The PDK used here is IHP SG13G2 with a modified .lib file: the timing, capacitance and power values were changed, while the .lef, .gds and wire RC files are unchanged. All results below are for the modified .lib, and differ from what the original PDK gives.

### src/rtl/ps_stream_arbiter.sv
// Packet-boundary arbiter sharing the PS setpoint link between the FOFB and AWG streams.
// Registered output mux; switches only between packets, with a stall timeout for hung sources.
module ps_stream_arbiter #(
    parameter int DATA_WIDTH     = 32,
    parameter int TIMEOUT_CYCLES = 1000,
    parameter     DEBUG          = "false"
) (
    input  logic                  sysClk,
    input  logic                  sysReset,
    input  logic                  AWGrequest,
    output logic                  AWGenabled,
    input  logic                  statusClear,
    input  logic [DATA_WIDTH-1:0] fofbTDATA,
    input  logic                  fofbTVALID,
    input  logic                  fofbTLAST,
    input  logic [DATA_WIDTH-1:0] awgTDATA,
    input  logic                  awgTVALID,
    input  logic                  awgTLAST,
    output logic [DATA_WIDTH-1:0] psTDATA,
    output logic                  psTVALID,
    output logic                  psTLAST,
    output logic [31:0]           status
);

    typedef enum logic [1:0] {
        ST_FOFB    = 2'd0,
        ST_TO_AWG  = 2'd1,
        ST_AWG     = 2'd2,
        ST_TO_FOFB = 2'd3
    } state_t;

    localparam int STALL_W = (TIMEOUT_CYCLES > 1) ? $clog2(TIMEOUT_CYCLES) : 1;
    localparam logic [STALL_W-1:0] STALL_LAST = STALL_W'(TIMEOUT_CYCLES - 1);

    function automatic logic [7:0] sat_inc8(input logic [7:0] value);
        return (value == 8'hFF) ? value : value + 8'd1;
    endfunction

    (* mark_debug = DEBUG *) state_t state;
    state_t                  state_next;

    logic                  inpkt_fofb;
    logic                  inpkt_awg;
    logic [STALL_W-1:0]    stall_cnt;
    logic [7:0]            drop_cnt;
    logic [15:0]           pkt_cnt;
    logic                  timeout_flag;

    (* mark_debug = DEBUG *) logic [DATA_WIDTH-1:0] data_p1;
    (* mark_debug = DEBUG *) logic                  vld_p1;
    (* mark_debug = DEBUG *) logic                  last_p1;

    logic                  sel_awg;
    logic                  in_switch;
    logic                  sel_valid;
    logic                  sel_last;
    logic [DATA_WIDTH-1:0] sel_data;
    logic                  inpkt_sel;
    logic                  oth_valid;
    logic                  inpkt_oth;
    logic                  boundary_sel;
    logic                  idle_oth;
    logic                  stall;
    logic                  stall_expired;
    logic                  timeout;

    // Bit 1 of the state encoding is the current owner, bit 0 marks a pending hand-over.
    assign sel_awg   = state[1];
    assign in_switch = state[0];

    assign sel_valid = sel_awg ? awgTVALID : fofbTVALID;
    assign sel_last  = sel_awg ? awgTLAST  : fofbTLAST;
    assign sel_data  = sel_awg ? awgTDATA  : fofbTDATA;
    assign inpkt_sel = sel_awg ? inpkt_awg : inpkt_fofb;
    assign oth_valid = sel_awg ? fofbTVALID : awgTVALID;
    assign inpkt_oth = sel_awg ? inpkt_fofb : inpkt_awg;

    assign boundary_sel  = (!inpkt_sel && !sel_valid) || (sel_valid && sel_last);
    assign idle_oth      = !inpkt_oth && !oth_valid;
    assign stall         = in_switch && inpkt_sel && !sel_valid;
    assign stall_expired = stall && (stall_cnt == STALL_LAST);

    always_comb begin
        state_next = state;
        timeout    = 1'b0;
        case (state)
            ST_FOFB: begin
                if (AWGrequest) state_next = ST_TO_AWG;
            end
            ST_TO_AWG: begin
                if (!AWGrequest) begin
                    state_next = ST_FOFB;
                end else if (idle_oth && (boundary_sel || stall_expired)) begin
                    state_next = ST_AWG;
                    timeout    = stall_expired;
                end
            end
            ST_AWG: begin
                if (!AWGrequest) state_next = ST_TO_FOFB;
            end
            ST_TO_FOFB: begin
                if (AWGrequest) begin
                    state_next = ST_AWG;
                end else if (idle_oth && (boundary_sel || stall_expired)) begin
                    state_next = ST_FOFB;
                    timeout    = stall_expired;
                end
            end
            default: state_next = ST_FOFB;
        endcase
    end

    always_ff @(posedge sysClk) begin
        if (sysReset) begin
            state        <= ST_FOFB;
            AWGenabled   <= 1'b0;
            inpkt_fofb   <= 1'b0;
            inpkt_awg    <= 1'b0;
            stall_cnt    <= '0;
            drop_cnt     <= 8'd0;
            pkt_cnt      <= 16'd0;
            timeout_flag <= 1'b0;
        end else begin
            state      <= state_next;
            AWGenabled <= state_next[1];

            // A forced hand-over abandons the stalled packet of the old owner.
            if (timeout && !sel_awg)  inpkt_fofb <= 1'b0;
            else if (fofbTVALID)      inpkt_fofb <= !fofbTLAST;
            if (timeout && sel_awg)   inpkt_awg  <= 1'b0;
            else if (awgTVALID)       inpkt_awg  <= !awgTLAST;

            if ((state_next != state) || sel_valid) stall_cnt <= '0;
            else if (stall && (stall_cnt != STALL_LAST)) stall_cnt <= stall_cnt + 1'b1;

            if (statusClear)    drop_cnt <= 8'd0;
            else if (oth_valid) drop_cnt <= sat_inc8(drop_cnt);

            if (statusClear)  timeout_flag <= 1'b0;
            else if (timeout) timeout_flag <= 1'b1;

            if (sel_valid && sel_last) pkt_cnt <= pkt_cnt + 16'd1;
        end
    end

    // Output stage p1: one-cycle registered mux from the currently selected source.
    always_ff @(posedge sysClk) begin
        if (sysReset) begin
            data_p1 <= '0;
            vld_p1  <= 1'b0;
            last_p1 <= 1'b0;
        end else begin
            vld_p1  <= sel_valid;
            last_p1 <= sel_valid && sel_last;
            if (sel_valid) data_p1 <= sel_data;
        end
    end

    assign psTDATA  = data_p1;
    assign psTVALID = vld_p1;
    assign psTLAST  = last_p1;

    assign status = {AWGrequest, AWGenabled, state, timeout_flag, 3'b000, drop_cnt, pkt_cnt};

endmodule
### config.mk
export PLATFORM = ihp-sg13g2
export DESIGN_NAME = ps_stream_arbiter
export DESIGN_NICKNAME = d
export VERILOG_FILES = /design/src/rtl/ps_stream_arbiter.sv
export SDC_FILE = /design/constraint.sdc
export NUM_CORES = 1
export LEC_CHECK = 0
export ABC_AREA = 1
export BUFFER_PORTS_ARGS = -buffer_cell sg13g2_buf_1
export CAP_MARGIN = 10
export CELL_PAD_IN_SITES_DETAIL_PLACEMENT = 1
export CELL_PAD_IN_SITES_GLOBAL_PLACEMENT = 2
export CORE_MARGIN = 20
export CORE_UTILIZATION = 34
export DETAILED_ROUTE_END_ITERATION = 16
export LIB_FILES = /design/modified/sg13g2_stdcell_typ_1p20V_25C.lib
export PLACE_DENSITY_LB_ADDON = 0.1
export SYNTH_ARGS = -nofsm -noshare
export SYNTH_HDL_FRONTEND = slang
export SYNTH_SLANG_ARGS = --single-unit
export TNS_END_PERCENT = 1
### constraint.sdc
create_clock -name sysClk -period 4.1 [get_ports sysClk]
set_input_delay 0.205 -clock sysClk [delete_from_list [all_inputs] [get_ports sysClk]]
set_output_delay 0.205 -clock sysClk [all_outputs]
set_load 0.05 [all_outputs]
### ihp-sg13g2_excerpts/config.mk
# Some lines of ihp-sg13g2/config.mk
# A value set with ?= is a default, which the design's own settings replace.
export DONT_USE_CELLS += \
sg13g2_lgcp_1 \
sg13g2_sighold \
sg13g2_slgcp_1 \
sg13g2_dfrbp_2
export IO_PLACER_V ?= Metal2
export IO_PLACER_H ?= Metal3
export MIN_ROUTING_LAYER    ?= Metal2
export MAX_ROUTING_LAYER    ?= Metal5
### ihp-sg13g2_excerpts/tech.lef
# Some lines of ihp-sg13g2/lef/sg13g2_tech.lef
LAYER Metal2
  TYPE ROUTING ;
  DIRECTION VERTICAL ;
  PITCH 0.48 ;
  WIDTH 0.20 ;
END Metal2
LAYER Metal3
  TYPE ROUTING ;
  DIRECTION HORIZONTAL ;
  PITCH 0.42 ;
  WIDTH 0.20 ;
END Metal3
LAYER Metal4
  TYPE ROUTING ;
  DIRECTION VERTICAL ;
  PITCH 0.48 ;
  WIDTH 0.20 ;
END Metal4
LAYER Metal5
  TYPE ROUTING ;
  DIRECTION HORIZONTAL ;
  PITCH 0.42 ;
  WIDTH 0.20 ;
END Metal5
# Some lines of ihp-sg13g2/lef/sg13g2_stdcell.lef
SITE CoreSite
  CLASS CORE ;
  SIZE 0.48 BY 3.78 ;
END CoreSite
### ihp-sg13g2_excerpts/setRC.tcl
# Some lines of ihp-sg13g2/setRC.tcl
# Resistance in kohm and capacitance in pF, per um of wire. Final timing uses extracted values instead.
set_layer_rc -layer Metal2 -resistance 2.53519E-03 -capacitance 1.69121E-04
set_layer_rc -layer Metal3 -resistance 1.54329E-03 -capacitance 1.82832E-04
set_layer_rc -layer Metal4 -resistance 6.31424E-04 -capacitance 1.66454E-04
set_layer_rc -layer Metal5 -resistance 6.84051E-04 -capacitance 8.57431E-05
set_wire_rc -signal -resistance 2.07259E-03 -capacitance 1.73072E-04
set_wire_rc -clock -resistance 2.48603E-03 -capacitance 1.44812E-04
### ihp-sg13g2_excerpts/modified/cells.lib
/* modified .lib: these are not the original PDK's values */
/* An excerpt, not the whole library; the values are the modified ones that the flow read. Cells:
   for some kinds of gate, the type with the most total area after synthesis of the first run. Some
   cells of the worst setup path after synthesis of the first run are included. Some of that path's
   arcs have their delay table, with only the index points near the path's slews and loads. Of an
   arc's conditions, only those that set its delay on the path are kept. The other tables are
   samples, cut to their first index points. Everything else is left out. */
/* /design/modified/sg13g2_stdcell_typ_1p20V_25C.lib (modified) */
library (sg13g2_stdcell_typ_1p20V_25C) {
  delay_model : table_lookup;
  capacitive_load_unit (1,pf);
  leakage_power_unit : "1pW";
  time_unit : "1ns";
  voltage_unit : "1V";
  input_threshold_pct_fall : 50;
  input_threshold_pct_rise : 50;
  nom_voltage : 1.2;
  output_threshold_pct_fall : 50;
  output_threshold_pct_rise : 50;
  slew_lower_threshold_pct_fall : 20;
  slew_lower_threshold_pct_rise : 20;
  slew_upper_threshold_pct_fall : 80;
  slew_upper_threshold_pct_rise : 80;
  power_lut_template (POWER_7x7ds1) {
    variable_1 : input_transition_time;
    variable_2 : total_output_net_capacitance;
  }
  lu_table_template (TIMING_DELAY_7x7ds1) {
    variable_1 : input_net_transition;
    variable_2 : total_output_net_capacitance;
  }
  power_lut_template (passive_POWER_7x1ds1) {
    variable_1 : input_transition_time;
  }
  cell (sg13g2_a21o_1) {
    area : 12.7008;
    cell_leakage_power : 93.3946;
    pin (X) {
      direction : "output";
      function : "((A1*A2)+B1)";
      timing () {
        related_pin : "A1";
        timing_sense : positive_unate;
        timing_type : combinational;
        cell_rise (TIMING_DELAY_7x7ds1) {
          index_1 ("0.0186, 0.0966");
          index_2 ("0.001, 0.0234");
          values ( \
            "0.0815764, 0.152975", \
            "0.117809, 0.189334" \
          );
        }
      }
      internal_power () {
        related_pin : "B1";
        rise_power (POWER_7x7ds1) {
          index_1 ("0.0186, 0.0966, 0.174");
          index_2 ("0.001, 0.0234");
          values ( \
            "0.00964168, 0.0102837", \
            "0.00909244, 0.00963727", \
            "0.00910336, 0.00946621" \
          );
        }
      }
    }
    pin (A1) {
      direction : "input";
      capacitance : 0.00315239;
    }
    pin (A2) {
      direction : "input";
      capacitance : 0.00325651;
    }
    pin (B1) {
      direction : "input";
      capacitance : 0.00305269;
    }
  }
  cell (sg13g2_and3_1) {
    area : 12.7008;
    cell_leakage_power : 89.4638;
    pin (X) {
      direction : "output";
      function : "(A*B*C)";
      timing () {
        related_pin : "A";
        timing_sense : positive_unate;
        timing_type : combinational;
        cell_rise (TIMING_DELAY_7x7ds1) {
          index_1 ("0.0186, 0.0966, 0.174");
          index_2 ("0.001, 0.0234");
          values ( \
            "0.0872034, 0.160543", \
            "0.118049, 0.191883", \
            "0.140504, 0.215827" \
          );
        }
      }
    }
    pin (A) {
      direction : "input";
      capacitance : 0.00337251;
    }
    pin (B) {
      direction : "input";
      capacitance : 0.00334417;
    }
    pin (C) {
      direction : "input";
      capacitance : 0.0033549;
    }
  }
  cell (sg13g2_buf_1) {
    area : 7.2576;
    cell_leakage_power : 83.8409;
    pin (X) {
      direction : "output";
      function : "A";
    }
    pin (A) {
      direction : "input";
      capacitance : 0.00255763;
    }
  }
  cell (sg13g2_buf_2) {
    area : 9.072;
    pin (X) {
      direction : "output";
      function : "A";
      timing () {
        related_pin : "A";
        timing_sense : positive_unate;
        timing_type : combinational;
        cell_rise (TIMING_DELAY_7x7ds1) {
          index_1 ("0.174, 0.3294");
          index_2 ("0.001, 0.0468");
          values ( \
            "0.125974, 0.203759", \
            "0.163487, 0.245797" \
          );
        }
      }
    }
    pin (A) {
      direction : "input";
      capacitance : 0.00295976;
    }
  }
  cell (sg13g2_dfrbpq_1) {
    area : 48.9888;
    cell_leakage_power : 275.679;
    pin (Q) {
      direction : "output";
      function : "IQ";
      timing () {
        related_pin : "CLK";
        timing_sense : non_unate;
        timing_type : rising_edge;
        cell_rise (TIMING_DELAY_7x7ds1) {
          index_1 ("0.0186, 0.0966");
          index_2 ("0.0648, 0.108");
          values ( \
            "0.333375, 0.451721", \
            "0.3709, 0.489324" \
          );
        }
      }
    }
    pin (CLK) {
      direction : "input";
      capacitance : 0.00315744;
      internal_power () {
        rise_power (passive_POWER_7x1ds1) {
          index_1 ("0.0186, 0.0966, 0.174");
          values ( \
            "0.0150236, 0.0144983, 0.0145342" \
          );
        }
      }
    }
    pin (D) {
      direction : "input";
      capacitance : 0.00161837;
    }
    pin (RESET_B) {
      direction : "input";
      capacitance : 0.00579879;
    }
    ff (IQ,IQN) {
      clear : "RESET_B'";
      clocked_on : "CLK";
      next_state : "D";
    }
  }
  cell (sg13g2_inv_1) {
    area : 5.4432;
    cell_leakage_power : 49.1425;
    pin (Y) {
      direction : "output";
      function : "!(A)";
      timing () {
        related_pin : "A";
        timing_sense : negative_unate;
        timing_type : combinational;
        cell_rise (TIMING_DELAY_7x7ds1) {
          index_1 ("0.0186, 0.0966, 0.174");
          index_2 ("0.001, 0.0234, 0.039");
          values ( \
            "0.0187139, 0.0772562, 0.116605", \
            "0.0362484, 0.115915, 0.156831", \
            "0.045008, 0.146537, 0.192226" \
          );
        }
      }
    }
    pin (A) {
      direction : "input";
      capacitance : 0.0028101;
    }
  }
  cell (sg13g2_nand2_1) {
    area : 7.2576;
    pin (Y) {
      direction : "output";
      function : "!(A*B)";
      timing () {
        related_pin : "A";
        timing_sense : negative_unate;
        timing_type : combinational;
        cell_fall (TIMING_DELAY_7x7ds1) {
          index_1 ("0.0186, 0.0966, 0.174");
          index_2 ("0.001, 0.0234");
          values ( \
            "0.0274359, 0.112969", \
            "0.0481674, 0.150695", \
            "0.0598532, 0.18309" \
          );
        }
      }
    }
    pin (A) {
      direction : "input";
      capacitance : 0.00369399;
    }
    pin (B) {
      direction : "input";
      capacitance : 0.00381199;
    }
  }
  cell (sg13g2_nand2b_1) {
    area : 9.072;
    cell_leakage_power : 75.8846;
    pin (Y) {
      direction : "output";
      function : "!(!A_N*B)";
    }
    pin (A_N) {
      direction : "input";
      capacitance : 0.00286999;
    }
    pin (B) {
      direction : "input";
      capacitance : 0.00387247;
    }
  }
  cell (sg13g2_nor2b_1) {
    area : 9.072;
    cell_leakage_power : 89.878;
    pin (Y) {
      direction : "output";
      function : "!(A+!B_N)";
      timing () {
        related_pin : "B_N";
        timing_sense : positive_unate;
        timing_type : combinational;
        cell_rise (TIMING_DELAY_7x7ds1) {
          index_1 ("0.0186, 0.0966, 0.174");
          index_2 ("0.001, 0.0234, 0.039");
          values ( \
            "0.0704528, 0.199135, 0.287134", \
            "0.10332, 0.232245, 0.320515", \
            "0.124449, 0.253551, 0.341789" \
          );
        }
      }
    }
    pin (A) {
      direction : "input";
      capacitance : 0.00298195;
    }
    pin (B_N) {
      direction : "input";
      capacitance : 0.00231125;
    }
  }
  cell (sg13g2_nor3_2) {
    area : 16.3296;
    pin (Y) {
      direction : "output";
      function : "!(A+B+C)";
      timing () {
        related_pin : "C";
        timing_sense : negative_unate;
        timing_type : combinational;
        cell_rise (TIMING_DELAY_7x7ds1) {
          index_1 ("0.0966, 0.174");
          index_2 ("0.001, 0.0468");
          values ( \
            "0.0681369, 0.277182", \
            "0.0821153, 0.307179" \
          );
        }
      }
    }
    pin (A) {
      direction : "input";
      capacitance : 0.00587488;
    }
    pin (B) {
      direction : "input";
      capacitance : 0.00586684;
    }
    pin (C) {
      direction : "input";
      capacitance : 0.00568329;
    }
  }
  cell (sg13g2_o21ai_1) {
    area : 9.072;
    cell_leakage_power : 125.374;
    pin (Y) {
      direction : "output";
      function : "!((A1+A2)*B1)";
      timing () {
        related_pin : "B1";
        timing_sense : negative_unate;
        timing_type : combinational;
        when : "(!A1 * A2)";
        cell_rise (TIMING_DELAY_7x7ds1) {
          index_1 ("0.0186, 0.0966");
          index_2 ("0.001, 0.0234");
          values ( \
            "0.0196585, 0.0778973", \
            "0.037494, 0.110442" \
          );
        }
      }
      internal_power () {
        related_pin : "B1";
        rise_power (POWER_7x7ds1) {
          index_1 ("0.0186, 0.0966, 0.174");
          index_2 ("0.001, 0.0234");
          values ( \
            "0.00214041, 0.00278949", \
            "0.00194658, 0.00249118", \
            "0.00213398, 0.00230836" \
          );
        }
      }
    }
    pin (A1) {
      direction : "input";
      capacitance : 0.00343898;
    }
    pin (A2) {
      direction : "input";
      capacitance : 0.00340741;
    }
    pin (B1) {
      direction : "input";
      capacitance : 0.00327382;
    }
  }
  cell (sg13g2_tiehi) {
    area : 7.2576;
    cell_leakage_power : 34.8397;
    pin (L_HI) {
      direction : "output";
      function : "1";
    }
  }
  cell (sg13g2_xnor2_1) {
    area : 14.5152;
    cell_leakage_power : 93.4882;
    pin (Y) {
      direction : "output";
      function : "!(A^B)";
      timing () {
        related_pin : "A";
        timing_sense : non_unate;
        timing_type : combinational;
        cell_rise (TIMING_DELAY_7x7ds1) {
          index_1 ("0.0186, 0.0966");
          index_2 ("0.001, 0.0234");
          values ( \
            "0.0543961, 0.186415", \
            "0.0819378, 0.218583" \
          );
        }
      }
    }
    pin (A) {
      direction : "input";
      capacitance : 0.00556557;
    }
    pin (B) {
      direction : "input";
      capacitance : 0.00503743;
    }
  }
}
The following results are with the modified .lib, not the original.
### Word level (Yosys, flattened, before mapping)

Index checks and enable logic that the tools add are counted.

* register bits: 74
* logic and storage cells: 65
* input bits: 72
* output and inout bits: 67

* $add $sub $neg: 3
* bitwise logic cells: 1
* reduce and logical (&&, ||, !) cells: 26
* equal/unequal tests: 7
* muxes and demuxes: 17

Operators by type and width (count)
* 32-bit 2-to-1 mux: 1
* 16-bit by 1-bit adder with 16-bit output (second input constant): 1
* 2-bit 2-to-1 mux: 6
* 10-bit by 1-bit adder with 10-bit output (second input constant): 1
* 10-bit equality test (second input constant): 1
* 1-bit logical AND: 10
* 10-bit inequality test (second input constant): 1
* 8-bit by 1-bit adder with 8-bit output (second input constant): 1
* 8-bit equality test (second input constant): 1
* 1-bit 2-to-1 mux: 8
* 2-bit one-hot mux with 4 select lines: 1
* 2-bit OR reduction: 4
* 1-bit logical NOT: 7
* 2-bit equality test (second input constant): 2
* 1-bit logical OR: 3
* 2-bit by 1-bit equality test with 1-bit output (second input constant): 1
* 2-bit logical NOT: 1
* 2-bit inequality test: 1
* 1-bit one-hot mux with 2 select lines: 1
* 2-bit AND reduction: 1
* 1-bit NOT: 1

### Depth between registers and ports, before layout

Gate-level depths: netlist of the first run.

* depth after elaboration: 12
* mapped depth: 14
* gate-level depth less buffers: 14

### Worst setup path after synthesis of the first run

OpenSTA, ideal clock, no wires.

* kind: reg2reg
* from: register AWGenabled (netlist name)
* to: register pkt_cnt[15]
* cell stages (with the launch flop): 13
* clock period less this slack: 1719 ps
* slack: 2381 ps
* buffers on the path: 1
* setup time: 119 ps
* required time: 3981 ps
* arrival time: 1600 ps
* path through: dfrbpq_1 buf_2 nand2_1 o21ai_1 nand2_2 nor2_2 nand3_1 nor3_2 nand3_1 nor3_2 nand3_1 nand2_1 nor2b_1

RTL lines
* end signal, assigned: line 142 `if (sel_valid && sel_last) pkt_cnt <= pkt_cnt + 16'd1;`
* end, declared: line 46 `logic [15:0] pkt_cnt;`

### Use of the excerpt's cells after synthesis of the first run

Instances and area
* dfrbpq_1: count 73, area 3576.2 sq um
* o21ai_1: count 48, area 435.5 sq um
* a21o_1: count 33, area 419.1 sq um
* nor2b_1: count 41, area 372.0 sq um
* nand2b_1: count 33, area 299.4 sq um
* inv_1: count 37, area 201.4 sq um
* nand2_1: count 26, area 188.7 sq um
* buf_1: count 22, area 159.7 sq um
* nor3_2: count 3, area 49.0 sq um
* xnor2_1: count 3, area 43.5 sq um
* and3_1: count 1, area 12.7 sq um
* buf_2: count 1, area 9.1 sq um
* tiehi: count 1, area 7.3 sq um
* types not in the excerpt (13): count 99, area 843.7 sq um
* total: count 421, area 6617.1 sq um

### Slew, load and delay along the worst setup path after synthesis of the first run

OpenSTA, ideal clock, no wires.

* kind: reg2reg
* launch clock arrival: 0.0000 ns

Arcs
* dfrbpq_1: pins CLK -> Q, edge in and out rise -> rise, input transition 0.0000 ns, output load 0.0733 pF, cell delay 0.3477 ns, output arrival 0.3477 ns
* buf_2: pins A -> X, edge in and out rise -> rise, input transition 0.3001 ns, output load 0.0321 pF, cell delay 0.2117 ns, output arrival 0.5594 ns
* nand2_1: pins A -> Y, edge in and out rise -> fall, input transition 0.0878 ns, output load 0.0032 pF, cell delay 0.0556 ns, output arrival 0.6151 ns
* o21ai_1: pins B1 -> Y, edge in and out fall -> rise, input transition 0.0397 ns, output load 0.0076 pF, cell delay 0.0429 ns, output arrival 0.6580 ns
* nand2_2: pins B -> Y, edge in and out rise -> fall, input transition 0.0853 ns, output load 0.0173 pF, cell delay 0.0850 ns, output arrival 0.7430 ns
* nor2_2: pins B -> Y, edge in and out fall -> rise, input transition 0.0841 ns, output load 0.0142 pF, cell delay 0.0931 ns, output arrival 0.8360 ns
* nand3_1: pins A -> Y, edge in and out rise -> fall, input transition 0.0830 ns, output load 0.0112 pF, cell delay 0.1193 ns, output arrival 0.9553 ns
* nor3_2: pins C -> Y, edge in and out fall -> rise, input transition 0.1284 ns, output load 0.0136 pF, cell delay 0.1332 ns, output arrival 1.0886 ns
* nand3_1: pins A -> Y, edge in and out rise -> fall, input transition 0.1312 ns, output load 0.0112 pF, cell delay 0.1343 ns, output arrival 1.2228 ns
* nor3_2: pins C -> Y, edge in and out fall -> rise, input transition 0.1281 ns, output load 0.0127 pF, cell delay 0.1290 ns, output arrival 1.3518 ns
* nand3_1: pins A -> Y, edge in and out rise -> fall, input transition 0.1262 ns, output load 0.0091 pF, cell delay 0.1200 ns, output arrival 1.4719 ns
* nand2_1: pins A -> Y, edge in and out fall -> rise, input transition 0.1125 ns, output load 0.0023 pF, cell delay 0.0467 ns, output arrival 1.5185 ns
* nor2b_1: pins B_N -> Y, edge in and out rise -> rise, input transition 0.0356 ns, output load 0.0016 pF, cell delay 0.0811 ns, output arrival 1.5996 ns

* arrival time: 1.5996 ns
* required time: 3.9807 ns
* slack: 2.3811 ns

The following results are with the modified .lib, not the original.
==> metrics.md, run 1 <==
| Metric | Value |
|---|---|
| Run status | finished with violations |
| Violations in the final reports | max-fanout violations |
| Sequential element share of the synthesized area | 54.04% |
| Maximum number of pins on one net before global-route repair | 17 |
| Post-synthesis instance total | 421 |
| Clk pin slew, worst setup/hold paths | 0.03 ns |
| Max-slew violation total from the final report | 0 |
| Count of placed standard cells including taps | 631 |
| Transition at the pin with the smallest max-transition slack | 0.3130 ns |
| Weighted congestion reported at the end of routability-driven placement | 0.5143 |
| Synth top area share | 54.04% |
| Clock tree buffer depth | 2 |
| Count of hold-fix buffers inserted at cts | 0 |
| Switching Fraction | 14.20% |
| Data arrival time of the critical path | 2.10 ns |
| Metal3 wire length | 6764 um |
| Crit path kind | reg2reg |
| Grt total ovfl | 0 |
| Total length of routed Metal4 wires | 163 um |
| Count of antenna diodes in the layout | 0 |
| Worst R2R Start | AWGenabled |
| Routed wire length | 15150 um |
| Number of resized instances in the post-cts repair step | 0 |
| Most common cell after layout, fill and taps aside | sg13g2_buf_1 |
| Aggregate negative setup slack | 0 ns |
| Fraction of final layout cells with drive strength greater than 1 | 4.885% |
| Vias | 3192 |
| Setup repair after global routing missed its margin | false |
| Worst ir drop on vdd | 3593 uV |
| Share of power burned in registers | 48.6% |
| Class of the most critical hold timing path | in2reg |
| Combinational group share of total power | 7.2% |
| Drt initial violations | 90 |
| # setup viols final | 0 |
| Number of sinks on the clock net | 73 |
| Combined global-route utilization of all metal layers | 6.394% |
| Routed length per instance | 23.13 um |
| Initial antenna violation count | 0 |
| Root buffer cell | sg13g2_buf_8 |
| Die outline height | 179.5 um |
| Tap Count | 0 |
| Max-capacitance violation count | 0 |
| Worst setup skew after layout | 0.004006 ns |
| Die width | 179.5 um |
| Number of nets in the layout | 722 |
| Average size of a mapped cell | 15.72 um2 |
| Portion of the clock cycle consumed by the worst path in the final layout | 46.05% |
| Synth Cell Area | 6617 um2 |
| Critical path capture point type | register |
| Number of design rule violations left after detail routing | 0 |
| Clock latency reported for the late side of the worst-skew pair | 0.33 ns |
| Wire length the detailed router placed on Metal2 | 8221 um |
| Static Leak | 368.0 nW |
| Number of non-filler instances in the completed layout | 655 |
| HPWL Detailed | 12810 um |
| Destination of the worst register-to-register timing path | pkt_cnt[15] |
| CTS H-tree lvls | 4 |
| Highest-count cells in the layout ignoring fill and taps | 159 x sg13g2_buf_1, 73 x sg13g2_dfrbpq_1, 73 x sg13g2_tiehi |
| Core Footprint | 18940 um2 |
| R2R cell count | 12 |
| Post-detailed-route count of antenna-violating nets | 0 |
| Seq cells post-synth | 73 |
| Number of global-route vias before repair | 3478 |
| Internal cell power | 0.002423 W |
| Vias per cell | 4.873 |
| Starting density of the core | 34.93% |
| Startpoint type of the worst setup path | register |
| Crit path launch | AWGenabled |
| Num rows | 36 |
| Global-route wire length before repair | 22870 um |
| Register-to-register path setup slack | 2.21 ns |
| Dominant cell type by area after synthesis | sg13g2_dfrbpq_1 |
| Main area contributors after synthesis | sg13g2_dfrbpq_1 54%, sg13g2_o21ai_1 6.6%, sg13g2_a21o_1 6.3% |
| Area of the die | 32220 um2 |
| Boundary pin count | 139 |
| Total power per unit cell area | 315.5 nW/um2 |
| Req. time, crit path | 4.31 ns |
| Port Buffer Count | 135 |
| Final critical-path required period | 1.888 ns |
| Clock share of power | 44.2% |
| Number of CTS-inserted buffers | 17 |
| Worst-case headroom to the max-slew limit | 87.52% |
| Biggest fanout along the worst timing path | 8 |
| Count of warnings emitted by yosys | 1 |
| Final hold violation count | 0 |
| Pins over their fanout limit | 1 |
| Syn-to-layout area delta | 35.29% |
| Number of setup buffers added after CTS | 0 |
| Maximum clock frequency | 0.5296 GHz |
| Worst Setup EP | pkt_cnt[15] |
| DR pass1 iterations | 4 |
| Distinct cell type count after synthesis | 26 |
| Net switching power of the design | 0.0004011 W |
| Clock tree from TritonCTS | built |
==> state kept, by name, summed over array words and instances, names as in the netlist <==
name	flops
inpkt_awg	1
inpkt_fofb	1
psTLAST	1
stall_cnt	10
AWGenabled	1
drop_cnt	8
psTDATA	32
pkt_cnt	16
state	1
psTVALID	1
timeout_flag	1
==> power by group through the flow <==
stage / clock, W / combinational, W / sequential [W]
finish: 0.00125 / 0.000204 / 0.00137
global placement: 0 / 0.000204 / 0.00138
global route: 0.00129 / 0.000221 / 0.00137
detailed placement: 0 / 0.000205 / 0.00139
CTS: 0.00127 / 0.000206 / 0.00137
floorplan: 0 / 0.0000909 / 0.00143
==> per-layer routing <==
| metal | GRT usage (%) | part of all wire [%] | up-vias |
|---|---|---|---|
| Metal4 | 0 | 1.1 | 0 |
| Metal1 | - | - | 1814 |
| Metal5 | 0 | 0 | - |
| Metal2 | 16.33 | 54 | 1368 |
| Metal3 | 9.965 | 45 | 10 |
==> per-stage QoR <==
stage / hold WS (ns) / worst slack [ns] / utilization [%] / power, W / instance area [um2]
global placement: 0.2990 / 2.315 / 42.97 / 0.001589 / 8139
floorplan: 0.2610 / 2.381 / - / 0.001524 / 7154
CTS: 0.08238 / 2.166 / 47.26 / 0.002846 / 8952
detailed placement: 0.3019 / 2.181 / 42.97 / 0.001591 / 8139
finish: 0.09439 / 2.212 / 47.26 / 0.002824 / 8952
global route: 0.09992 / 1.917 / 47.26 / 0.002890 / 8952
==> synthesized netlist by cell type (all sizes together) <==
| cell type | count |
|---|---|
| dfrbpq | 73 |
| a21o | 33 |
| and3 | 1 |
| nand4 | 1 |
| a221oi | 2 |
| nand3 | 6 |
| nor3 | 31 |
| tiehi | 1 |
| buf | 23 |
| nor2b | 43 |
| xnor2 | 3 |
| and2 | 1 |
| o21ai | 48 |
| inv | 38 |
| nand2 | 27 |
| xor2 | 1 |
| tielo | 1 |
| nor2 | 45 |
| a21oi | 10 |
| nand2b | 33 |
==> cell families after synthesis <==
logic type / count (synthesis) / synth area share [%]
AOI/OAI and AO/OA: 93 / 14.72
and+or+nand+nor: 188 / 24.43
other: 2 / 0.2194
buffers and inverters: 61 / 5.703
DFF: 73 / 54.04
xor gates and xnor gates: 4 / 0.8774
==> worst min-delay path by stage <==
stage	from	to	slack [ns]	depth (start not counted)
4_1_cts	statusClear	drop_cnt[1]	0.08	4
3_3_place_gp	psTDATA[14]	psTDATA[14]	0.30	1
6_report	statusClear	drop_cnt[1]	0.09	4
3_5_place_dp	psTDATA[24]	psTDATA[24]	0.30	1
2_1_floorplan	timeout_flag	timeout_flag	0.26	2
5_1_grt	AWGrequest	AWGenabled	0.1	3
==> worst max-delay path, stage by stage, from the launching register on <==
cell             delay, ns
sg13g2_dfrbpq_1       0.22
sg13g2_buf_1          0.20
sg13g2_nand2_1        0.08
sg13g2_o21ai_1        0.10
sg13g2_nand2_2        0.13
sg13g2_nor2_2         0.11
sg13g2_nand3_1        0.15
sg13g2_nor3_2         0.16
sg13g2_nand3_1        0.16
sg13g2_nor3_2         0.15
sg13g2_nand3_1        0.15
sg13g2_nand2_1        0.06
sg13g2_nor2b_1        0.10
==> area by class of cell <==
cell class | count | area (um2)
Timing Repair Buffer | 159 | 1154
Inverter | 38 | 208.7
Clock buffer | 24 | 812.9
Sequential cell | 73 | 3576
Fill cell | 1392 | 9990
Tie cell | 76 | 551.6
Multi-Input combinational cell | 285 | 2649
Note: power is estimated with default switching activity, not from simulation.
==> inputs of run 2 (changes only) <==
--- a/config.mk
+++ b/config.mk
@@ -5,13 +5,13 @@
 export SDC_FILE = /design/constraint.sdc
 export NUM_CORES = 1
 export LEC_CHECK = 0
-export ABC_AREA = 1
+export ABC_AREA = 0
 export BUFFER_PORTS_ARGS = -buffer_cell sg13g2_buf_1
 export CAP_MARGIN = 10
 export CELL_PAD_IN_SITES_DETAIL_PLACEMENT = 1
 export CELL_PAD_IN_SITES_GLOBAL_PLACEMENT = 2
 export CORE_MARGIN = 20
-export CORE_UTILIZATION = 34
+export CORE_UTILIZATION = 30
 export DETAILED_ROUTE_END_ITERATION = 16
 export LIB_FILES = /design/modified/sg13g2_stdcell_typ_1p20V_25C.lib
 export PLACE_DENSITY_LB_ADDON = 0.1
==> constraint.sdc (replaced) <==
create_clock -name sysClk -period 1.67 [get_ports sysClk]
set_input_delay 0.0835 -clock sysClk [delete_from_list [all_inputs] [get_ports sysClk]]
set_output_delay 0.0835 -clock sysClk [all_outputs]
set_load 0.05 [all_outputs]
The following results are with the modified .lib, not the original.
==> run 2 against run 1 <==
The run still ends with max-fanout violations unresolved. Setup slack worse by 2.1 ns. Largest power group unchanged. Power up 150%. First-iteration DRC count is 27% higher. Critical endpoint is now psTDATA[12]. Clock power rose by 150%. Cell count up 3.7%. Flip-flop and latch count unchanged. Combinational power rose to 2.6 times the previous value. Synthesized cell count shrank 6.2%.
==> metrics.md, run 2 <==
| Metric | Value |
|---|---|
| Sequential element share of the synthesized area | 51.61% (was 54.04%) |
| Average size of a mapped cell | 17.55 um2 (was 15.72 um2) |
| Vias | 3345 (was 3192) |
| Synth top area share | 51.61% (was 54.04%) |
| Seq cells post-synth | 73 (unchanged) |
| Leading post-synthesis cells by instance count | 73 x sg13g2_dfrbpq_1, 43 x sg13g2_inv_1, 38 x sg13g2_nor2_1 (was 73 x sg13g2_dfrbpq_1, 48 x sg13g2_o21ai_1, 44 x sg13g2_nor2_1) |
| Dominant cell type by area after synthesis | sg13g2_dfrbpq_1 (unchanged) |
| Area of the die | 36860 um2 (was 32220 um2) |
| Worst-case headroom to the max-slew limit | 82.55% (was 87.52%) |
| Num rows | 39 (was 36) |
| Startpoint type of the worst setup path | register (unchanged) |
| Post-route standard cell area excluding fillers | 10130 um2 (was 8952 um2) |
| Post-synthesis instance total | 395 (was 421) |
| Worst setup skew after layout | 0.01480 ns (was 0.004006 ns) |
| Starting density of the core | 31.00% (was 34.93%) |
| Final hold violation count | 0 (unchanged) |
| Metal3 wire length | 7093 um (was 6764 um) |
| Leading cell type by number of instances after synthesis | sg13g2_dfrbpq_1 (unchanged) |
| Total power per unit cell area | 686.4 nW/um2 (was 315.5 nW/um2) |
| Clock latency reported for the late side of the worst-skew pair | 0.34 ns (was 0.33 ns) |
| Clock tree buffer depth | 2 (unchanged) |
| Crit path launch | AWGenabled (unchanged) |
| Register-to-register path setup slack | 0.15 ns (was 2.21 ns) |
| Routed wire length | 17180 um (was 15150 um) |
| Endpoint, Worst Hold | psTDATA[15] (was drop_cnt[1]) |
| Pins over their fanout limit | 1 (unchanged) |
| Post-detailed-route count of antenna-violating nets | 0 (unchanged) |
| Total length of routed Metal4 wires | 181 um (was 163 um) |
| Highest-count cells in the layout ignoring fill and taps | 151 x sg13g2_buf_1, 73 x sg13g2_dfrbpq_1, 73 x sg13g2_tiehi (was 159 x sg13g2_buf_1, 73 x sg13g2_dfrbpq_1, 73 x sg13g2_tiehi) |
| Violations in the final reports | max-fanout violations (unchanged) |
| Most common cell after layout, fill and taps aside | sg13g2_buf_1 (unchanged) |
| Number of setup buffers added after CTS | 0 (unchanged) |
| Worst R2R Start | AWGenabled (unchanged) |
| Distinct cell type count after synthesis | 35 (was 26) |
| Number of nets in the layout | 746 (was 722) |
| Post-detailed-placement cell area | 8428 um2 (was 8139 um2) |
| Grt total ovfl | 0 (unchanged) |
| Run status | finished with violations (unchanged) |
| Syn-to-layout area delta | 46.13% (was 35.29%) |
| Boundary pin count | 139 (unchanged) |
| Worst ir drop on vdd | 15660 uV (was 3593 uV) |
| Combined global-route utilization of all metal layers | 6.543% (was 6.394%) |
| Net switching power of the design | 0.0009522 W (was 0.0004011 W) |
| Number of CTS-inserted buffers | 17 (unchanged) |
| Number of sinks on the clock net | 73 (unchanged) |
| Max-slew violation total from the final report | 0 (unchanged) |
| Filler Cell Count | 1531 (was 1392) |
| Port Buffer Count | 135 (unchanged) |
| Internal cell power | 0.005999 W (was 0.002423 W) |
| Drt initial violations | 114 (was 90) |
| Crit path kind | reg2reg (unchanged) |
| Count of warnings emitted by yosys | 1 (unchanged) |
| Destination of the worst register-to-register timing path | psTDATA[12] (was pkt_cnt[15]) |
| Aggregate negative setup slack | 0 ns (unchanged) |
| Synth Cell Area | 6931 um2 (was 6617 um2) |
| Maximum clock frequency | 0.6595 GHz (was 0.5296 GHz) |
| Commonest register cell after synthesis | sg13g2_dfrbpq_1 (unchanged) |
| Clock tree from TritonCTS | built (unchanged) |
| Root buffer cell | sg13g2_buf_8 (unchanged) |
| Routed length per instance | 25.29 um (was 23.13 um) |
| R2R cell count | 6 (was 12) |
| Data arrival time of the critical path | 1.74 ns (was 2.10 ns) |
| Wire length the detailed router placed on Metal2 | 9899 um (was 8221 um) |
| Combinational group share of total power | 7.8% (was 7.2%) |
| Fraction of final layout cells with drive strength greater than 1 | 6.480% (was 4.885%) |
| Hold depth | 4 (unchanged) |
| DR pass1 iterations | 4 (unchanged) |
| Static Leak | 472.8 nW (was 368.0 nW) |
| Number of global-route vias before repair | 3819 (was 3478) |
| Die width | 192.0 um (was 179.5 um) |
| Tap Count | 0 (unchanged) |
| Biggest fanout along the worst timing path | 8 (unchanged) |
| Weighted congestion reported at the end of routability-driven placement | 0.5902 (was 0.5143) |
| Start point of the worst min-delay path | fofbTDATA[15] (was statusClear) |
| # setup viols final | 0 (unchanged) |
| Share of power burned in registers | 48.0% (was 48.6%) |
| Highest routed metal layer | Metal4 (unchanged) |
| Portion of the clock cycle consumed by the worst path in the final layout | 90.79% (was 46.05%) |
| Setup repair after global routing missed its margin | false (unchanged) |
| Class of the most critical hold timing path | in2reg (unchanged) |
| Die outline height | 192.0 um (was 179.5 um) |
| Initial antenna violation count | 0 (unchanged) |
| Main area contributors after synthesis | sg13g2_dfrbpq_1 52%, sg13g2_mux2_1 9.2%, sg13g2_a22oi_1 5.2% (was sg13g2_dfrbpq_1 54%, sg13g2_o21ai_1 6.6%, sg13g2_a21o_1 6.3%) |
| HPWL Detailed | 13360 um (was 12810 um) |
| Clock share of power | 44.2% (about the same) |
| Clk pin slew, worst setup/hold paths | 0.03 ns (about the same) |
| Req. time, crit path | 1.89 ns (was 4.31 ns) |
| Global-route wire length before repair | 26600 um (was 22870 um) |
| Transition at the pin with the smallest max-transition slack | 0.4376 ns (was 0.3130 ns) |
| Maximum number of pins on one net before global-route repair | 17 (unchanged) |
| Number of flip-flops in the largest register | 32 (unchanged) |
| Core Footprint | 22360 um2 (was 18940 um2) |
| CTS H-tree lvls | 4 (unchanged) |
| Final critical-path required period | 1.516 ns (was 1.888 ns) |
| Critical path capture point type | register (unchanged) |
| Number of design rule violations left after detail routing | 0 (unchanged) |
| Max-capacitance violation count | 0 (unchanged) |
| Count of antenna diodes in the layout | 0 (unchanged) |
| Vias per cell | 4.926 (was 4.873) |
| Switching Fraction | 13.70% (was 14.20%) |
[run 2: cell count changes after synthesis, sizes merged, moves of 8 or more]
cell	previous run	this run
xnor2	3	21
nor3	31	21
a21o	33	1
o21ai	48	4
nand2b	33	8
a22oi	0	33
mux2	0	37
nor2b	43	10
nand2	27	19
[run 2: worst max-delay path, cell delays in order (launching register included)]
cell and delay [ns]:
sg13g2_dfrbpq_1 0.26, sg13g2_buf_1 0.19, sg13g2_buf_1 0.28, sg13g2_mux2_1 0.13, sg13g2_dlygate4sd3_1 0.40, sg13g2_a22oi_1 0.08
sg13g2_inv_1 0.04
[run 2: worst max-delay path by stage]
| stage | to | slack [ns] | depth (start not counted) |
|---|---|---|---|
| floorplan | pkt_cnt[12] | 0.32 | 7 |
| global placement | stall_cnt[2] | 0.29 | 6 |
| detailed placement | stall_cnt[2] | 0.17 | 6 |
| CTS | psTDATA[0] | 0.04 | 6 |
| global route | stall_cnt[2] | 0.02 | 6 |
| finish | psTDATA[12] | 0.15 | 6 |
[run 2: logic make-up after synthesis]
| kind of cell | after synthesis | synth area share, % |
|---|---|---|
| xor+xnor | 23 | 4.818 |
| compound gates | 57 | 8.596 |
| buf+inv | 69 | 7.017 |
| flops | 73 | 51.61 |
| simple gates | 134 | 18.01 |
| mux | 37 | 9.740 |
| other cells | 2 | 0.2095 |
[run 2: final cells by class]
cell class	count	area, um2	share of cell area (%)
sequential	73	3576	35.31
tie	76	551.6	5.446
timing repair buffer	212	2099	20.73
inverter	43	234.1	2.311
multi-input combinational	251	2854	28.18
clock buffer	24	812.9	8.026
[run 2: per-stage QoR]
stage               total power, W  worst slack [ns]  hold WS [ns]  util [%]  instances
floorplan                 0.003629            0.3214        0.2274         -        469
global placement          0.003778            0.2896        0.2797     37.69        601
detailed placement        0.003785            0.1748        0.2869     37.69        601
CTS                       0.007014           0.04045    0.00008971     45.27        679
global route              0.007142           0.02489       0.01131     45.29        679
finish                    0.006952            0.1538       0.01380     45.29        679
[run 2: routing by layer]
metal	global-route usage [%]	vias to the layer above
Metal1	-	1876
Metal2	17.15	1441
Metal3	9.716	28
Metal4	0.1834	0
Metal5	0	-
[run 2: power groups by stage]
stage               registers, W  logic, W  clock network (W)
global placement         0.00337  0.000412                  0
CTS                      0.00334  0.000540            0.00314
floorplan                0.00345  0.000175                  0
global route             0.00334  0.000579            0.00322
detailed placement       0.00337  0.000415                  0
finish                   0.00334  0.000540            0.00307
[run 2: timing repair]
| action | CTS | global route |
|---|---|---|
| gates resized for setup | 0 | 3 |
| hold endpoints to repair | 29 | 0 |
| endpoints found under the setup margin | 0 | 8 |
| hold buffers | 54 | 0 |
==> inputs of run 3 (changes only) <==
==> constraint.sdc (replaced) <==
create_clock -name sysClk -period 1.67 [get_ports sysClk]
set_input_delay 0.167 -clock sysClk [delete_from_list [all_inputs] [get_ports sysClk]]
set_output_delay 0.167 -clock sysClk [all_outputs]
set_load 0.05 [all_outputs]
The following results are with the modified .lib, not the original.
==> run 3 against run 2 <==
The flow still finishes with violations (max-fanout violations). Sequential power barely moved. Clock skew fell by 0.0059 ns. Critical path depth did not move. Power fell by 1.9%. Maximum frequency rose by 3.8%. Cell count fell by 7.8%. Setup slack improved by 0.056 ns. Largest power group unchanged. Combinational power fell by 23%. Core utilization fell by 3.9 points. Highest routed layer unchanged.
==> metrics.md, run 3 (synthesis gave the netlist of run 2 again) <==
| Metric | Value |
|---|---|
| Req. time, crit path | 1.88 ns (was 1.89 ns) |
| Clock latency reported for the late side of the worst-skew pair | 0.34 ns (about the same) |
| Net switching power of the design | 0.0009388 W (was 0.0009522 W) |
| Core Footprint | 22360 um2 (unchanged) |
| Start point of the worst min-delay path | statusClear (was fofbTDATA[15]) |
| Number of nets in the layout | 693 (was 746) |
| Number of flip-flops in the largest register | 32 (unchanged) |
| Number of non-filler instances in the completed layout | 626 (was 679) |
| Violations in the final reports | max-fanout violations (unchanged) |
| Clock share of power | 45.0% (was 44.2%) |
| Critical path capture point type | register (unchanged) |
| Grt total ovfl | 0 (unchanged) |
| HPWL Detailed | 13260 um (was 13360 um) |
| Share of power burned in registers | 48.9% (was 48.0%) |
| Boundary pin count | 139 (unchanged) |
| Filler Cell Count | 1593 (was 1531) |
| Count of antenna diodes in the layout | 0 (unchanged) |
| Die width | 192.0 um (unchanged) |
| Worst setup skew after layout | 0.008855 ns (was 0.01480 ns) |
| Area of the die | 36860 um2 (unchanged) |
| Multi-input combinational cell area | 2854 um2 (unchanged) |
| Aggregate negative setup slack | 0 ns (unchanged) |
| Hold Slack | 0.02020 ns (was 0.01380 ns) |
| Initial antenna violation count | 0 (unchanged) |
| Data arrival time of the critical path | 1.67 ns (was 1.74 ns) |
| Startpoint type of the worst setup path | register (unchanged) |
| Number of global-route vias before repair | 3523 (was 3819) |
| Worst R2R Start | AWGenabled (unchanged) |
| Tap Count | 0 (unchanged) |
| DR pass1 iterations | 4 (unchanged) |
| Number of setup buffers added after CTS | 0 (unchanged) |
| Internal cell power | 0.005883 W (was 0.005999 W) |
| Max-slew violation total from the final report | 0 (unchanged) |
| Port Buffer Count | 135 (unchanged) |
| Maximum clock frequency | 0.6847 GHz (was 0.6595 GHz) |
| Setup repair after global routing missed its margin | false (unchanged) |
| Final hold violation count | 0 (unchanged) |
| Crit path launch | AWGenabled (unchanged) |
| Drt initial violations | 118 (was 114) |
| Number of CTS-inserted buffers | 17 (unchanged) |
| Most common cell after layout, fill and taps aside | sg13g2_buf_1 (unchanged) |
| Crit path kind | reg2reg (unchanged) |
| Final Power | 0.006822 W (was 0.006952 W) |
| Routed length per instance | 25.78 um (was 25.29 um) |
| Weighted congestion reported at the end of routability-driven placement | 0.5899 (was 0.5902) |
| Ordered list of cells on the worst path | buf_1 -> nor2b_1 -> a21oi_1 -> a221oi_1 -> a21oi_2 -> nor3_1 (was buf_1 -> buf_1 -> mux2_1 -> dlygate4sd3_1 -> a22oi_1 -> inv_1) |
| Class of the most critical hold timing path | in2reg (unchanged) |
| Vias per cell | 5.043 (was 4.926) |
| Die outline height | 192.0 um (unchanged) |
| Biggest fanout along the worst timing path | 8 (unchanged) |
| Highest-count cells in the layout ignoring fill and taps | 155 x sg13g2_buf_1, 73 x sg13g2_dfrbpq_1, 73 x sg13g2_tiehi (was 151 x sg13g2_buf_1, 73 x sg13g2_dfrbpq_1, 73 x sg13g2_tiehi) |
| Run status | finished with violations (unchanged) |
| Pins over their fanout limit | 1 (unchanged) |
| Critical-path top delay cell | sg13g2_a221oi_1 (was sg13g2_dlygate4sd3_1) |
| CTS H-tree lvls | 4 (unchanged) |
| Transition at the pin with the smallest max-transition slack | 0.4397 ns (was 0.4376 ns) |
| Root buffer cell | sg13g2_buf_8 (unchanged) |
| Worst-case headroom to the max-slew limit | 82.46% (was 82.55%) |
| Switching Fraction | 13.76% (was 13.70%) |
| Global-route wire length before repair | 24570 um (was 26600 um) |
| # setup viols final | 0 (unchanged) |
| Vias | 3157 (was 3345) |
| Clk pin slew, worst setup/hold paths | 0.03 ns (about the same) |
| Number of resized instances in the post-cts repair step | 0 (unchanged) |
| Fraction of final layout cells with drive strength greater than 1 | 6.550% (was 6.480%) |
| Maximum number of pins on one net before global-route repair | 17 (unchanged) |
| Number of design rule violations left after detail routing | 0 (unchanged) |
| Count of hold-fix buffers inserted at cts | 0 (was 54) |
| Routed wire length | 16140 um (was 17180 um) |
| Max-capacitance violation count | 0 (unchanged) |
| Max stage delay on crit path | 0.32 ns (was 0.40 ns) |
| Sequential cell area | 3576 um2 (unchanged) |
| Num rows | 39 (unchanged) |
| Number of sinks on the clock net | 73 (unchanged) |
| Worst Path Buf+Inv | 1 (was 4) |
| Starting density of the core | 31.00% (unchanged) |
| Combined global-route utilization of all metal layers | 6.104% (was 6.543%) |
| Crit path max-delay family | compound AO/OA/AOI/OAI gates (was buffers and inverters) |
| Worst ir drop on vdd | 12130 uV (was 15660 uV) |
| Syn-to-layout area delta | 33.43% (was 46.13%) |
| Clock tree from TritonCTS | built (unchanged) |
| Portion of the clock cycle consumed by the worst path in the final layout | 87.45% (was 90.79%) |
| Total power per unit cell area | 737.7 nW/um2 (was 686.4 nW/um2) |
| Util after Layout | 41.36% (was 45.29%) |
| Static Leak | 490.9 nW (was 472.8 nW) |
| Combinational group share of total power | 6.1% (was 7.8%) |
| Post-detailed-route count of antenna-violating nets | 0 (unchanged) |
| Count of placed standard cells including taps | 602 (was 601) |
| Final critical-path required period | 1.460 ns (was 1.516 ns) |
| Clock tree buffer depth | 2 (unchanged) |
[run 3: changes by cell type in the layout (fill, tap and decap cells not counted), sizes merged]
cell / delta
buf: +1
dlygate4sd3: -54
[run 3: path summary, 6_finish.rpt]
| check | to | slack (ns) | depth (start not counted) |
|---|---|---|---|
| max reg2reg | stall_cnt[1] | 0.21 | 6 |
| min | timeout_flag | 0.02 | 3 |
| max | stall_cnt[1] | 0.21 | 6 |
| min reg2reg | timeout_flag | 0.29 | 2 |
[run 3: power by group through the flow]
| stage | Combinational, W | Sequential (W) | Clock, W |
|---|---|---|---|
| 2_1_floorplan | 0.000175 | 0.00345 | 0 |
| 3_3_place_gp | 0.000412 | 0.00337 | 0 |
| 3_5_place_dp | 0.000416 | 0.00337 | 0 |
| 4_1_cts | 0.000417 | 0.00334 | 0.00312 |
| 5_1_grt | 0.000448 | 0.00334 | 0.00321 |
| 6_report | 0.000414 | 0.00334 | 0.00307 |
[run 3: layer usage]
| metal | vias to the layer above | global-route usage (%) | routed length [um] |
|---|---|---|---|
| Metal1 | 1775 | - | - |
| Metal2 | 1363 | 15.61 | 9173 |
| Metal3 | 19 | 9.498 | 6894 |
| Metal4 | 0 | 0 | 74 |
| Metal5 | - | 0 | 0 |
[run 3: final cells by class]
cell class	instances	share of cell area [%]
sequential	73	38.67
tie	76	5.964
clock buffer	24	8.789
multi-input combinational	251	30.86
inverter	43	2.531
timing repair buffer	159	13.18
[run 3: stage by stage]
stage	cell area (um2)	setup slack (ns)
after floorplan	7468	0.3214
after global placement	8435	0.2550
after detailed placement	8435	0.2229
after CTS	9248	0.2081
after global routing	9248	0.05399
final	9248	0.2095
[run 3: worst min-delay path, stage by stage]
cell and delay [ns]:
sg13g2_buf_1 0.06, sg13g2_or2_1 0.07, sg13g2_a21oi_1 0.03
